$ cat src/rtl/vga_pixel_fetch.sv
// Raster-order framebuffer fetch that lines up returned pixels with delayed sync/blank for the DAC.
// Latency: fixed RD_LAT+2 cycles from in_* to out_* (colour, sync and blank all leave on the same cycle).
// Backpressure: none; one read per visible cycle, the memory must answer exactly RD_LAT cycles later.
//
// Ports:
//   in_vga_clk / in_reset         pixel clock, synchronous active-high reset
//   in_blank_n/h_sync/v_sync      timing stream from the sync generator (syncs active low)
//   out_rd_en / out_rd_addr       framebuffer read strobe and word address
//   in_rd_data                    {R,G,B} returned RD_LAT cycles after a read
//   out_r/g/b, out_*_sync, out_blank_n   aligned DAC outputs
//   out_frame_start               pulse on each v_sync falling edge (not delayed)
//   out_geom_err                  sticky: timing does not match H_ACTIVE x V_ACTIVE
//
// Build option: define VGA_PIXEL_DOUBLE_EN for 2x pixel/line doubling from a
// (H_ACTIVE/2) x (V_ACTIVE/2) framebuffer.

module vga_pixel_fetch #(
  parameter int H_ACTIVE = 640,
  parameter int V_ACTIVE = 480,
  parameter int RD_LAT   = 2,
  parameter int ADDR_W   = 19,
  parameter int COL_W    = 4
) (
  input  logic                 in_vga_clk,
  input  logic                 in_reset,
  input  logic                 in_blank_n,
  input  logic                 in_h_sync,
  input  logic                 in_v_sync,
  output logic                 out_rd_en,
  output logic [ADDR_W-1:0]    out_rd_addr,
  input  logic [3*COL_W-1:0]   in_rd_data,
  output logic [COL_W-1:0]     out_r,
  output logic [COL_W-1:0]     out_g,
  output logic [COL_W-1:0]     out_b,
  output logic                 out_h_sync,
  output logic                 out_v_sync,
  output logic                 out_blank_n,
  output logic                 out_frame_start,
  output logic                 out_geom_err
);

  localparam int DLY = RD_LAT + 2;
  localparam int XW  = $clog2(H_ACTIVE + 1);
  localparam int YW  = $clog2(V_ACTIVE + 1);
  localparam logic [XW-1:0] X_MAX = XW'(H_ACTIVE);
  localparam logic [YW-1:0] Y_MAX = YW'(V_ACTIVE);
`ifdef VGA_PIXEL_DOUBLE_EN
  localparam logic [ADDR_W-1:0] LINE_STEP = ADDR_W'(H_ACTIVE / 2);
`else
  localparam logic [ADDR_W-1:0] LINE_STEP = ADDR_W'(H_ACTIVE);
`endif

  typedef enum logic [1:0] {
    S_IDLE,
    S_WAIT_LINE,
    S_ACTIVE
  } state_t;

  state_t              state_q, state_d;
  logic [XW-1:0]       x_q, x_d;
  logic [YW-1:0]       y_q, y_d;
  logic [ADDR_W-1:0]   line_base_q, line_base_d;
  logic                rd_en_q, rd_en_d;
  logic [ADDR_W-1:0]   rd_addr_q, rd_addr_d;
  logic                frame_start_q, frame_start_d;
  logic                geom_err_q, geom_err_d;

  // Stage 0 of each pipe doubles as the d1 copy used for edge detection.
  logic [DLY-1:0]      blank_pipe_q, blank_pipe_d;
  logic [DLY-1:0]      hs_pipe_q, hs_pipe_d;
  logic [DLY-1:0]      vs_pipe_q, vs_pipe_d;

  // Tracks which in-flight memory slots carry a real read.
  logic [RD_LAT-1:0]   fetch_pipe_q, fetch_pipe_d;
  logic [3*COL_W-1:0]  rgb_q, rgb_d;

  logic                vs_fall;
  logic                bl_rise;
  logic                bl_fall;
  logic [ADDR_W-1:0]   pix_off;

  assign vs_fall = ~in_v_sync & vs_pipe_q[0];
  assign bl_rise = in_blank_n & ~blank_pipe_q[0];
  assign bl_fall = ~in_blank_n & blank_pipe_q[0];

  always_comb begin
    state_d       = state_q;
    x_d           = x_q;
    y_d           = y_q;
    line_base_d   = line_base_q;
    geom_err_d    = geom_err_q;
    frame_start_d = vs_fall;
    rd_en_d       = 1'b0;
    rd_addr_d     = rd_addr_q;
    pix_off       = '0;

    // x counts visible cycles of the current line and saturates at H_ACTIVE,
    // so at a blank fall it holds the number of pixels the line carried.
    if (state_q == S_ACTIVE && blank_pipe_q[0] && x_q < X_MAX) begin
      x_d = x_q + XW'(1);
    end

    // v_sync fall has priority over any simultaneous blank edge.
    if (vs_fall) begin
      state_d     = S_WAIT_LINE;
      y_d         = '0;
      line_base_d = '0;
    end else begin
      unique case (state_q)
        S_WAIT_LINE: begin
          if (bl_rise) begin
            state_d = S_ACTIVE;
            x_d     = '0;
            if (y_q >= Y_MAX) begin
              geom_err_d = 1'b1;
            end
          end
        end
        S_ACTIVE: begin
          if (bl_fall) begin
            state_d = S_WAIT_LINE;
            if (x_d < X_MAX) begin
              geom_err_d = 1'b1;
            end
            if (y_q < Y_MAX) begin
              y_d = y_q + YW'(1);
            end
`ifdef VGA_PIXEL_DOUBLE_EN
            // Each framebuffer row is shown twice; move on after the odd copy.
            if (y_q[0]) begin
              line_base_d = line_base_q + LINE_STEP;
            end
`else
            line_base_d = line_base_q + LINE_STEP;
`endif
          end
        end
        default: ;
      endcase
    end

`ifdef VGA_PIXEL_DOUBLE_EN
    pix_off = ADDR_W'(x_d >> 1);
`else
    pix_off = ADDR_W'(x_d);
`endif

    // Issue decided from next-cycle state so the strobe leaves a flop one cycle
    // after the visible input, with the matching address.
    if (state_d == S_ACTIVE && in_blank_n) begin
      if (x_d < X_MAX && y_d < Y_MAX) begin
        rd_en_d   = 1'b1;
        rd_addr_d = line_base_d + pix_off;
      end else begin
        geom_err_d = 1'b1;
      end
    end

    blank_pipe_d = {blank_pipe_q[DLY-2:0], in_blank_n};
    hs_pipe_d    = {hs_pipe_q[DLY-2:0], in_h_sync};
    vs_pipe_d    = {vs_pipe_q[DLY-2:0], in_v_sync};

    fetch_pipe_d    = '0;
    fetch_pipe_d[0] = rd_en_q;
    for (int i = 1; i < RD_LAT; i++) begin
      fetch_pipe_d[i] = fetch_pipe_q[i-1];
    end

    // Data on the bus now belongs to the input sampled RD_LAT+1 cycles ago,
    // whose blank copy sits in stage RD_LAT of the delay pipe.
    rgb_d = '0;
    if (fetch_pipe_q[RD_LAT-1] && blank_pipe_q[DLY-2]) begin
      rgb_d = in_rd_data;
    end
  end

  always_ff @(posedge in_vga_clk) begin
    if (in_reset) begin
      state_q       <= S_IDLE;
      x_q           <= '0;
      y_q           <= '0;
      line_base_q   <= '0;
      rd_en_q       <= 1'b0;
      rd_addr_q     <= '0;
      frame_start_q <= 1'b0;
      geom_err_q    <= 1'b0;
      blank_pipe_q  <= '0;
      hs_pipe_q     <= '1;
      vs_pipe_q     <= '1;
      fetch_pipe_q  <= '0;
      rgb_q         <= '0;
    end else begin
      state_q       <= state_d;
      x_q           <= x_d;
      y_q           <= y_d;
      line_base_q   <= line_base_d;
      rd_en_q       <= rd_en_d;
      rd_addr_q     <= rd_addr_d;
      frame_start_q <= frame_start_d;
      geom_err_q    <= geom_err_d;
      blank_pipe_q  <= blank_pipe_d;
      hs_pipe_q     <= hs_pipe_d;
      vs_pipe_q     <= vs_pipe_d;
      fetch_pipe_q  <= fetch_pipe_d;
      rgb_q         <= rgb_d;
    end
  end

  assign out_rd_en       = rd_en_q;
  assign out_rd_addr     = rd_addr_q;
  assign out_frame_start = frame_start_q;
  assign out_geom_err    = geom_err_q;
  assign out_blank_n     = blank_pipe_q[DLY-1];
  assign out_h_sync      = hs_pipe_q[DLY-1];
  assign out_v_sync      = vs_pipe_q[DLY-1];
  assign out_r           = rgb_q[3*COL_W-1:2*COL_W];
  assign out_g           = rgb_q[2*COL_W-1:COL_W];
  assign out_b           = rgb_q[COL_W-1:0];

endmodule

$ cat config.mk
export PLATFORM = asap7
export DESIGN_NAME = vga_pixel_fetch
export DESIGN_NICKNAME = d
export VERILOG_FILES = /design/src/rtl/vga_pixel_fetch.sv
export SDC_FILE = /design/constraint.sdc
export NUM_CORES = 1
export LEC_CHECK = 0
export BUFFER_PORTS_ARGS = -buffer_cell BUFx2_ASAP7_75t_R
export CAP_MARGIN = 10
export CORE_ASPECT_RATIO = 2
export CORE_UTILIZATION = 54
export CORNER = BC
export DETAILED_ROUTE_END_ITERATION = 7
export HOLD_SLACK_MARGIN = 3.0
export PLACE_DENSITY = 0.78
export RECOVER_POWER = 50
export SLEW_MARGIN = 20
export SYNTH_ARGS = -nofsm -noshare
export SYNTH_HDL_FRONTEND = slang
export SYNTH_SLANG_ARGS = --single-unit
export TNS_END_PERCENT = 1
$ cat constraint.sdc
# times in ps, capacitances in fF
create_clock -name in_vga_clk -period 380 [get_ports in_vga_clk]
set_clock_uncertainty 5 [all_clocks]
set_input_delay 0 -clock in_vga_clk [delete_from_list [all_inputs] [get_ports in_vga_clk]]
set_output_delay 0 -clock in_vga_clk [all_outputs]
set_load 10 [all_outputs]
==> results of run 1 <==
==> worst register-to-register path, stage delays in order (launching register included) <==
cell      delay (ps)
DFFHQNx1          51
OR3x1             25
OR5x1             42
OR5x1             42
AO21x2            28
XNOR2x1           27
OR4x1             30
AO211x2           23
AND2x4            19
OR5x1             29
OA211x2           26
==> cells by family (layout without fill, tap and decap cells) <==
group | count (synthesis) | count (layout)
buf+inv | 85 | 220
xor+xnor | 31 | 31
flops | 88 | 88
fa+ha+maj | 3 | 3
compound gates | 109 | 109
simple gates | 235 | 235
==> cells in the final DEF (no fill, tap or decap), drive strengths merged <==
| cell | instances |
|---|---|
| OAI22 | 1 |
| OAI21 | 4 |
| NAND3 | 2 |
| OR3 | 27 |
| AND5 | 2 |
| OA22 | 2 |
| OA21 | 26 |
| AO31 | 5 |
| AO211 | 3 |
| AO21 | 32 |
| AND4 | 3 |
| NOR3 | 4 |
| DFFHQN | 88 |
| NOR2 | 42 |
| AND3 | 44 |
| XOR2 | 17 |
| INV | 58 |
| OR2 | 25 |
| AOI22 | 3 |
| OA211 | 12 |
| OA31 | 8 |
| AOI211 | 2 |
| AO33 | 1 |
| NAND2 | 28 |
| AO22 | 1 |
| FA | 1 |
| OA33 | 1 |
| AND2 | 26 |
| XNOR2 | 14 |
| MAJ | 2 |
| OR5 | 12 |
| BUF | 162 |
| OR4 | 20 |
| AOI21 | 8 |
==> layer usage <==
metal	wire, um	vias to the layer above	share of wire (%)	GRT usage (%)
M6	0	0	0	0
M5	39	0	2.7	2.73
M4	89	34	6.2	2.18
M3	879	212	61	24.6
M7	0	-	0	0
M2	437	2770	30	16.2
M1	-	2147	-	-
==> registers in the layout, indices dropped and copies added (netlist names), 2 cells and up <==
| signal | cells |
|---|---|
| blank_pipe_q | 4 |
| rgb_q | 12 |
| x_q | 10 |
| y_q | 9 |
| hs_pipe_q | 4 |
| vs_pipe_q | 4 |
| fetch_pipe_q | 2 |
| line_base_q | 19 |
| out_rd_addr | 19 |
| state_q | 2 |
==> power groups by stage <==
| stage | Clock [mW] | Sequential (mW) | Combinational [mW] |
|---|---|---|---|
| 6_report | 0.276 | 0.357 | 0.0780 |
| 5_1_grt | 0.287 | 0.357 | 0.0809 |
| 4_1_cts | 0.276 | 0.357 | 0.0777 |
| 3_5_place_dp | 0 | 0.371 | 0.0628 |
| 3_3_place_gp | 0 | 0.371 | 0.0623 |
| 2_1_floorplan | 0 | 0.371 | 0.0513 |
==> worst paths after layout <==
check	slack, ps	startpoint	cells past startpoint	endpoint
setup / recovery	34	x_q[2]$_SDFF_PP0_	10	out_rd_addr[18]$_SDFFE_PP0P_
hold / removal	6	in_h_sync	6	hs_pipe_q[0]$_SDFF_PP1_
setup reg to reg	34	x_q[2]$_SDFF_PP0_	10	out_rd_addr[18]$_SDFFE_PP0P_
hold reg to reg	24	vs_pipe_q[2]$_SDFF_PP1_	1	vs_pipe_q[3]$_SDFF_PP1_
==> metrics by stage <==
stage	hold slack (ps)	utilization [%]	power (mW)	instance area (um2)
global route	5.63	66.5	0.725	85.8
detailed placement	7.28	60.3	0.434	77.8
floorplan	-4.99	-	0.422	71.5
finish	6.31	66.5	0.711	85.8
global placement	7.05	60.3	0.433	77.8
CTS	3.99	66.5	0.710	85.8
==> layout make-up <==
cell class | instances | share of cell area [%]
Multi-Input combinational cell | 378 | 47.6
Clock inverter | 3 | 0.374
Timing Repair Buffer | 149 | 13.0
Inverter | 55 | 2.80
Sequential cell | 88 | 29.9
Tap cell | 118 | 4.01
Clock buffer | 13 | 2.31
==> flow_summary.ini, run 1 <==
[global_routing]
grt_pass1_vias = 5160
track_usage_pct = 9.71
grt_pass1_wl_um = 2320
grt_max_degree = 27
gr-total-overflow = 0

[setup_path]
cp_max_fo = 6
cpLargestDelayFamily = simple AND/OR/NAND/NOR gates
worstPathRequired_ps = 424
critPathMaxStageDelay_ps = 51
crit_buf_inv = 0
worstPathCellList = OR3x1, OR5x1, OR5x1, AO21x2, XNOR2x1, OR4x1, AO211x2, AND2x4, OR5x1, OA211x2
path_common_cell = OR5x1
cp_data_arrival_time_ps = 391
crit_type = reg2reg
end_kind = register
cp-start-kind = register
cp_slowest_cell = DFFHQNx1

[finish]
multiInputGateArea_um2 = 40.9
diodes = 0
fin_nets = 699
syn2layout_area_growth_pct = 20.1
stdcell_count = 804
drive_above_1_share_pct = 45.0
seqCellArea_um2 = 25.7
fillers = 645

[sta]
fin_crit_ps = 346
hold_viol = 0
setup_ws_ps = 33.7
max_freq_ghz = 2.89
finalSetupViolCount = 0
drv_slew = 0
tns_ps = 0
min_period_over_period_pct = 91.1
slew_headroom_pct = 55.9
rsz0062_at_grt = no
worstMarginPinSlew_ps = 141

[detailed_routing]
drc = 0
drtAntennaViolNets = 0
firstDrtPassIters = 4
drt_iter0_drc = 80
vias = 5163
wirelength_um = 1450
wl_per_cell_um = 1.80
viasPerCell = 6.42

[placed_design]
place.gp.congestion = 0.555
place_hpwl_um = 1050
numPortBuffers = 53
pre_cts_slack_ps = 30.6
placed_cells = 710

[job]
drv_cap = 0

[clock_tree]
cts_tree = done
postCtsSetupBuffers = 0
clockRootBuffer = BUFx4
hold_buffers = 78
cts_buffer_depth = 2
clk_latency_ps = 50
clock_sinks = 88
post_cts_resized = 0
h-tree-depth = 3
path_clk_slew_ps = 21
cts_made_buffers = 9

[min_path]
hp-class = in2reg

[yosys]
synth-main-ff-cell = DFFHQNx1
synth.top_cell.area_share_pct = 35.9
synth_compound_area_share_pct = 18.9
synth_fp_nets = 569
yosys.area.top_type = DFFHQNx1
synth_comb_area_leader = simple AND/OR/NAND/NOR gates
synth_area_um2 = 71.5
ys_async_sr_fraction_pct = 0
synth_most_common_cell = DFFHQNx1
synth_xor_area_share_pct = 6.98
ys_ff_latch = 88
seq_area_frac_synth_pct = 35.9
synth.area.top_cells = DFFHQNx1, AND3x1, NOR2x1
synthAdderAreaFrac_pct = 0.653
ys_warn_count = 1
synth_common_cells = DFFHQNx1, INVx1, AND3x1, NOR2x1, AO21x1
netlist_instances = 551
netlist-cell-type-count = 42
avgSynthCellArea_um2 = 0.130
synth-simple-area-share_pct = 30.6

[floorplan]
rows = 59
die_h_um = 18.3
die_area_um2 = 185
initial_core_util_pct = 55.4
ios = 54
core_region_area_um2 = 129
dieWidth_um = 10.1

[pwr]
cellLeakagePower_nw = 56.8
switching_power_mw = 0.181
p_per_area_nw_per_um2 = 8280
pwr-share-comb_pct = 11.0
power_frac_clock_pct = 38.8
irDropWorstVdd_uv = 2470
netSwitchingFraction_pct = 25.4
p_int_mw = 0.530
pwr-share-seq_pct = 50.2

[status]
outcome = finished, final reports clean
Power figures use the tool's default switching activity.
==> inputs of run 2 (changes only) <==
- RECOVER_POWER: 50 -> 100
==> flow_summary.ini, run 2 (synthesized netlist as in run 1, its figures left out) <==
[placed_design]
place.gp.congestion = 0.555
place_hpwl_um = 1050
numPortBuffers = 53

[clock_tree]
cts_tree = done
clockRootBuffer = BUFx4
clk_latency_ps = 50
path_clk_slew_ps = 21
cts_made_buffers = 9
post_cts_resized = 0
h-tree-depth = 3
clock_sinks = 88
cts_buffer_depth = 2

[setup_path]
cp-start-kind = register
crit_type = reg2reg
cp_max_fo = 6
end_kind = register
worstPathRequired_ps = 425
crit_buf_inv = 0
worstPathCellList = OR3x1, OR5x1, OR5x1, AO21x1, XNOR2x1, OR4x1, AO211x2, AND2x2, OR5x1, OA211x2
reg2regPathDepth = 10
path_depth = 10
critPathMaxStageDelay_ps = 51
cp_slowest_cell = DFFHQNx1
cp_data_arrival_time_ps = 403
cpLargestDelayFamily = simple AND/OR/NAND/NOR gates
path_common_cell = OR5x1

[detailed_routing]
wl_per_cell_um = 1.80
vias = 5159
drc = 0
drt_iter0_drc = 71
wirelength_um = 1440
drtAntennaViolNets = 0
viasPerCell = 6.42
firstDrtPassIters = 3

[sta]
hold_viol = 0
drv_slew = 0
worstMarginPinSlew_ps = 143
slew_headroom_pct = 55.3
rsz0062_at_grt = no
fin_crit_ps = 358
finalSetupViolCount = 0
max_freq_ghz = 2.79
tns_ps = 0
min_period_over_period_pct = 94.2

[pwr]
irDropWorstVdd_uv = 2460
cellLeakagePower_nw = 56.2
power_mw = 0.710
p_per_area_nw_per_um2 = 8300

[job]
drv_cap = 0

[global_routing]
grt_pass1_wl_um = 2320
gr-total-overflow = 0
grt_max_degree = 27
track_usage_pct = 9.71
grt_pass1_vias = 5160

[min_path]
whs_path_depth = 6
hp-class = in2reg

[finish]
diodes = 0
final_common_cell = BUFx2
fin_nets = 699
drive_above_1_share_pct = 44.9
syn2layout_area_growth_pct = 19.7
layout_common_cells = BUFx2, DFFHQNx1, INVx1

[floorplan]
dieWidth_um = 10.1
rows = 59
initial_core_util_pct = 55.4
die_area_um2 = 185
core_region_area_um2 = 129
die_h_um = 18.3
ios = 54

[status]
outcome = finished, final reports clean
## run 2: changes by cell type in the layout (fill, tap and decap cells not counted)
| cell | change |
|---|---|
| AND2x2 | +1 |
| AND2x4 | -1 |
| AO21x1 | +1 |
| AO21x2 | -1 |
| BUFx2 | +9 |
| BUFx3 | -9 |
| OR2x2 | +1 |
| OR2x4 | -1 |
## run 2: repair_timing
item                      CTS  global route
hold endpoints to repair   33             0
setup buffers               0             0
hold buffers               78             0
## run 2: metrics by stage
step	setup WS [ps]	instances	area, um2	utilization (%)	hold slack, ps
final	22.0	804	85.6	66.3	5.94
after global routing	14.8	804	85.6	66.3	5.63
after global placement	34.3	710	77.8	60.3	7.05
after detailed placement	30.6	710	77.8	60.3	7.28
after floorplan	10.8	551	71.5	-	-4.99
after CTS	35.3	804	85.8	66.5	3.99
## run 2: worst paths after layout
| check | from | to | slack (ps) |
|---|---|---|---|
| hold / removal | in_h_sync | hs_pipe_q[0]$_SDFF_PP1_ | 6 |
| setup reg to reg | x_q[2]$_SDFF_PP0_ | out_rd_addr[18]$_SDFFE_PP0P_ | 22 |
| hold reg to reg | vs_pipe_q[2]$_SDFF_PP1_ | vs_pipe_q[3]$_SDFF_PP1_ | 24 |
| setup / recovery | x_q[2]$_SDFF_PP0_ | out_rd_addr[18]$_SDFFE_PP0P_ | 22 |
## run 2: area by class of cell
cell class / instances / area (um2)
timing repair buffer: 149 / 11.0
inverter: 55 / 2.41
fill: 655 / 43.5
multi-input combinational: 378 / 40.8
sequential: 88 / 25.7
clock inverter: 3 / 0.321
clock buffer: 13 / 1.98
tap: 118 / 3.44
## run 2: worst min-delay path: cells and delay by family
kind / cells / cell delay, ps
AND/OR/NAND/NOR: 1 / 15
buffers and inverters: 5 / 59
## run 2: power by group
group          total (mW)  leakage, nW  internal [mW]  switching (mW)
Sequential          0.357         14.2          0.354         0.00292
Combinational      0.0774         40.0         0.0326          0.0448
Clock               0.276         1.99          0.143           0.133
## run 2: metal layers
layer	GRT usage [%]	share of wire [%]	routed length [um]	up-vias
M6	0	0	0	0
M2	16.2	30	431	2763
M5	2.73	2.8	41	0
M3	24.6	61	876	215
M7	0	0	0	-
M1	-	-	-	2147
M4	2.18	6.5	94	34
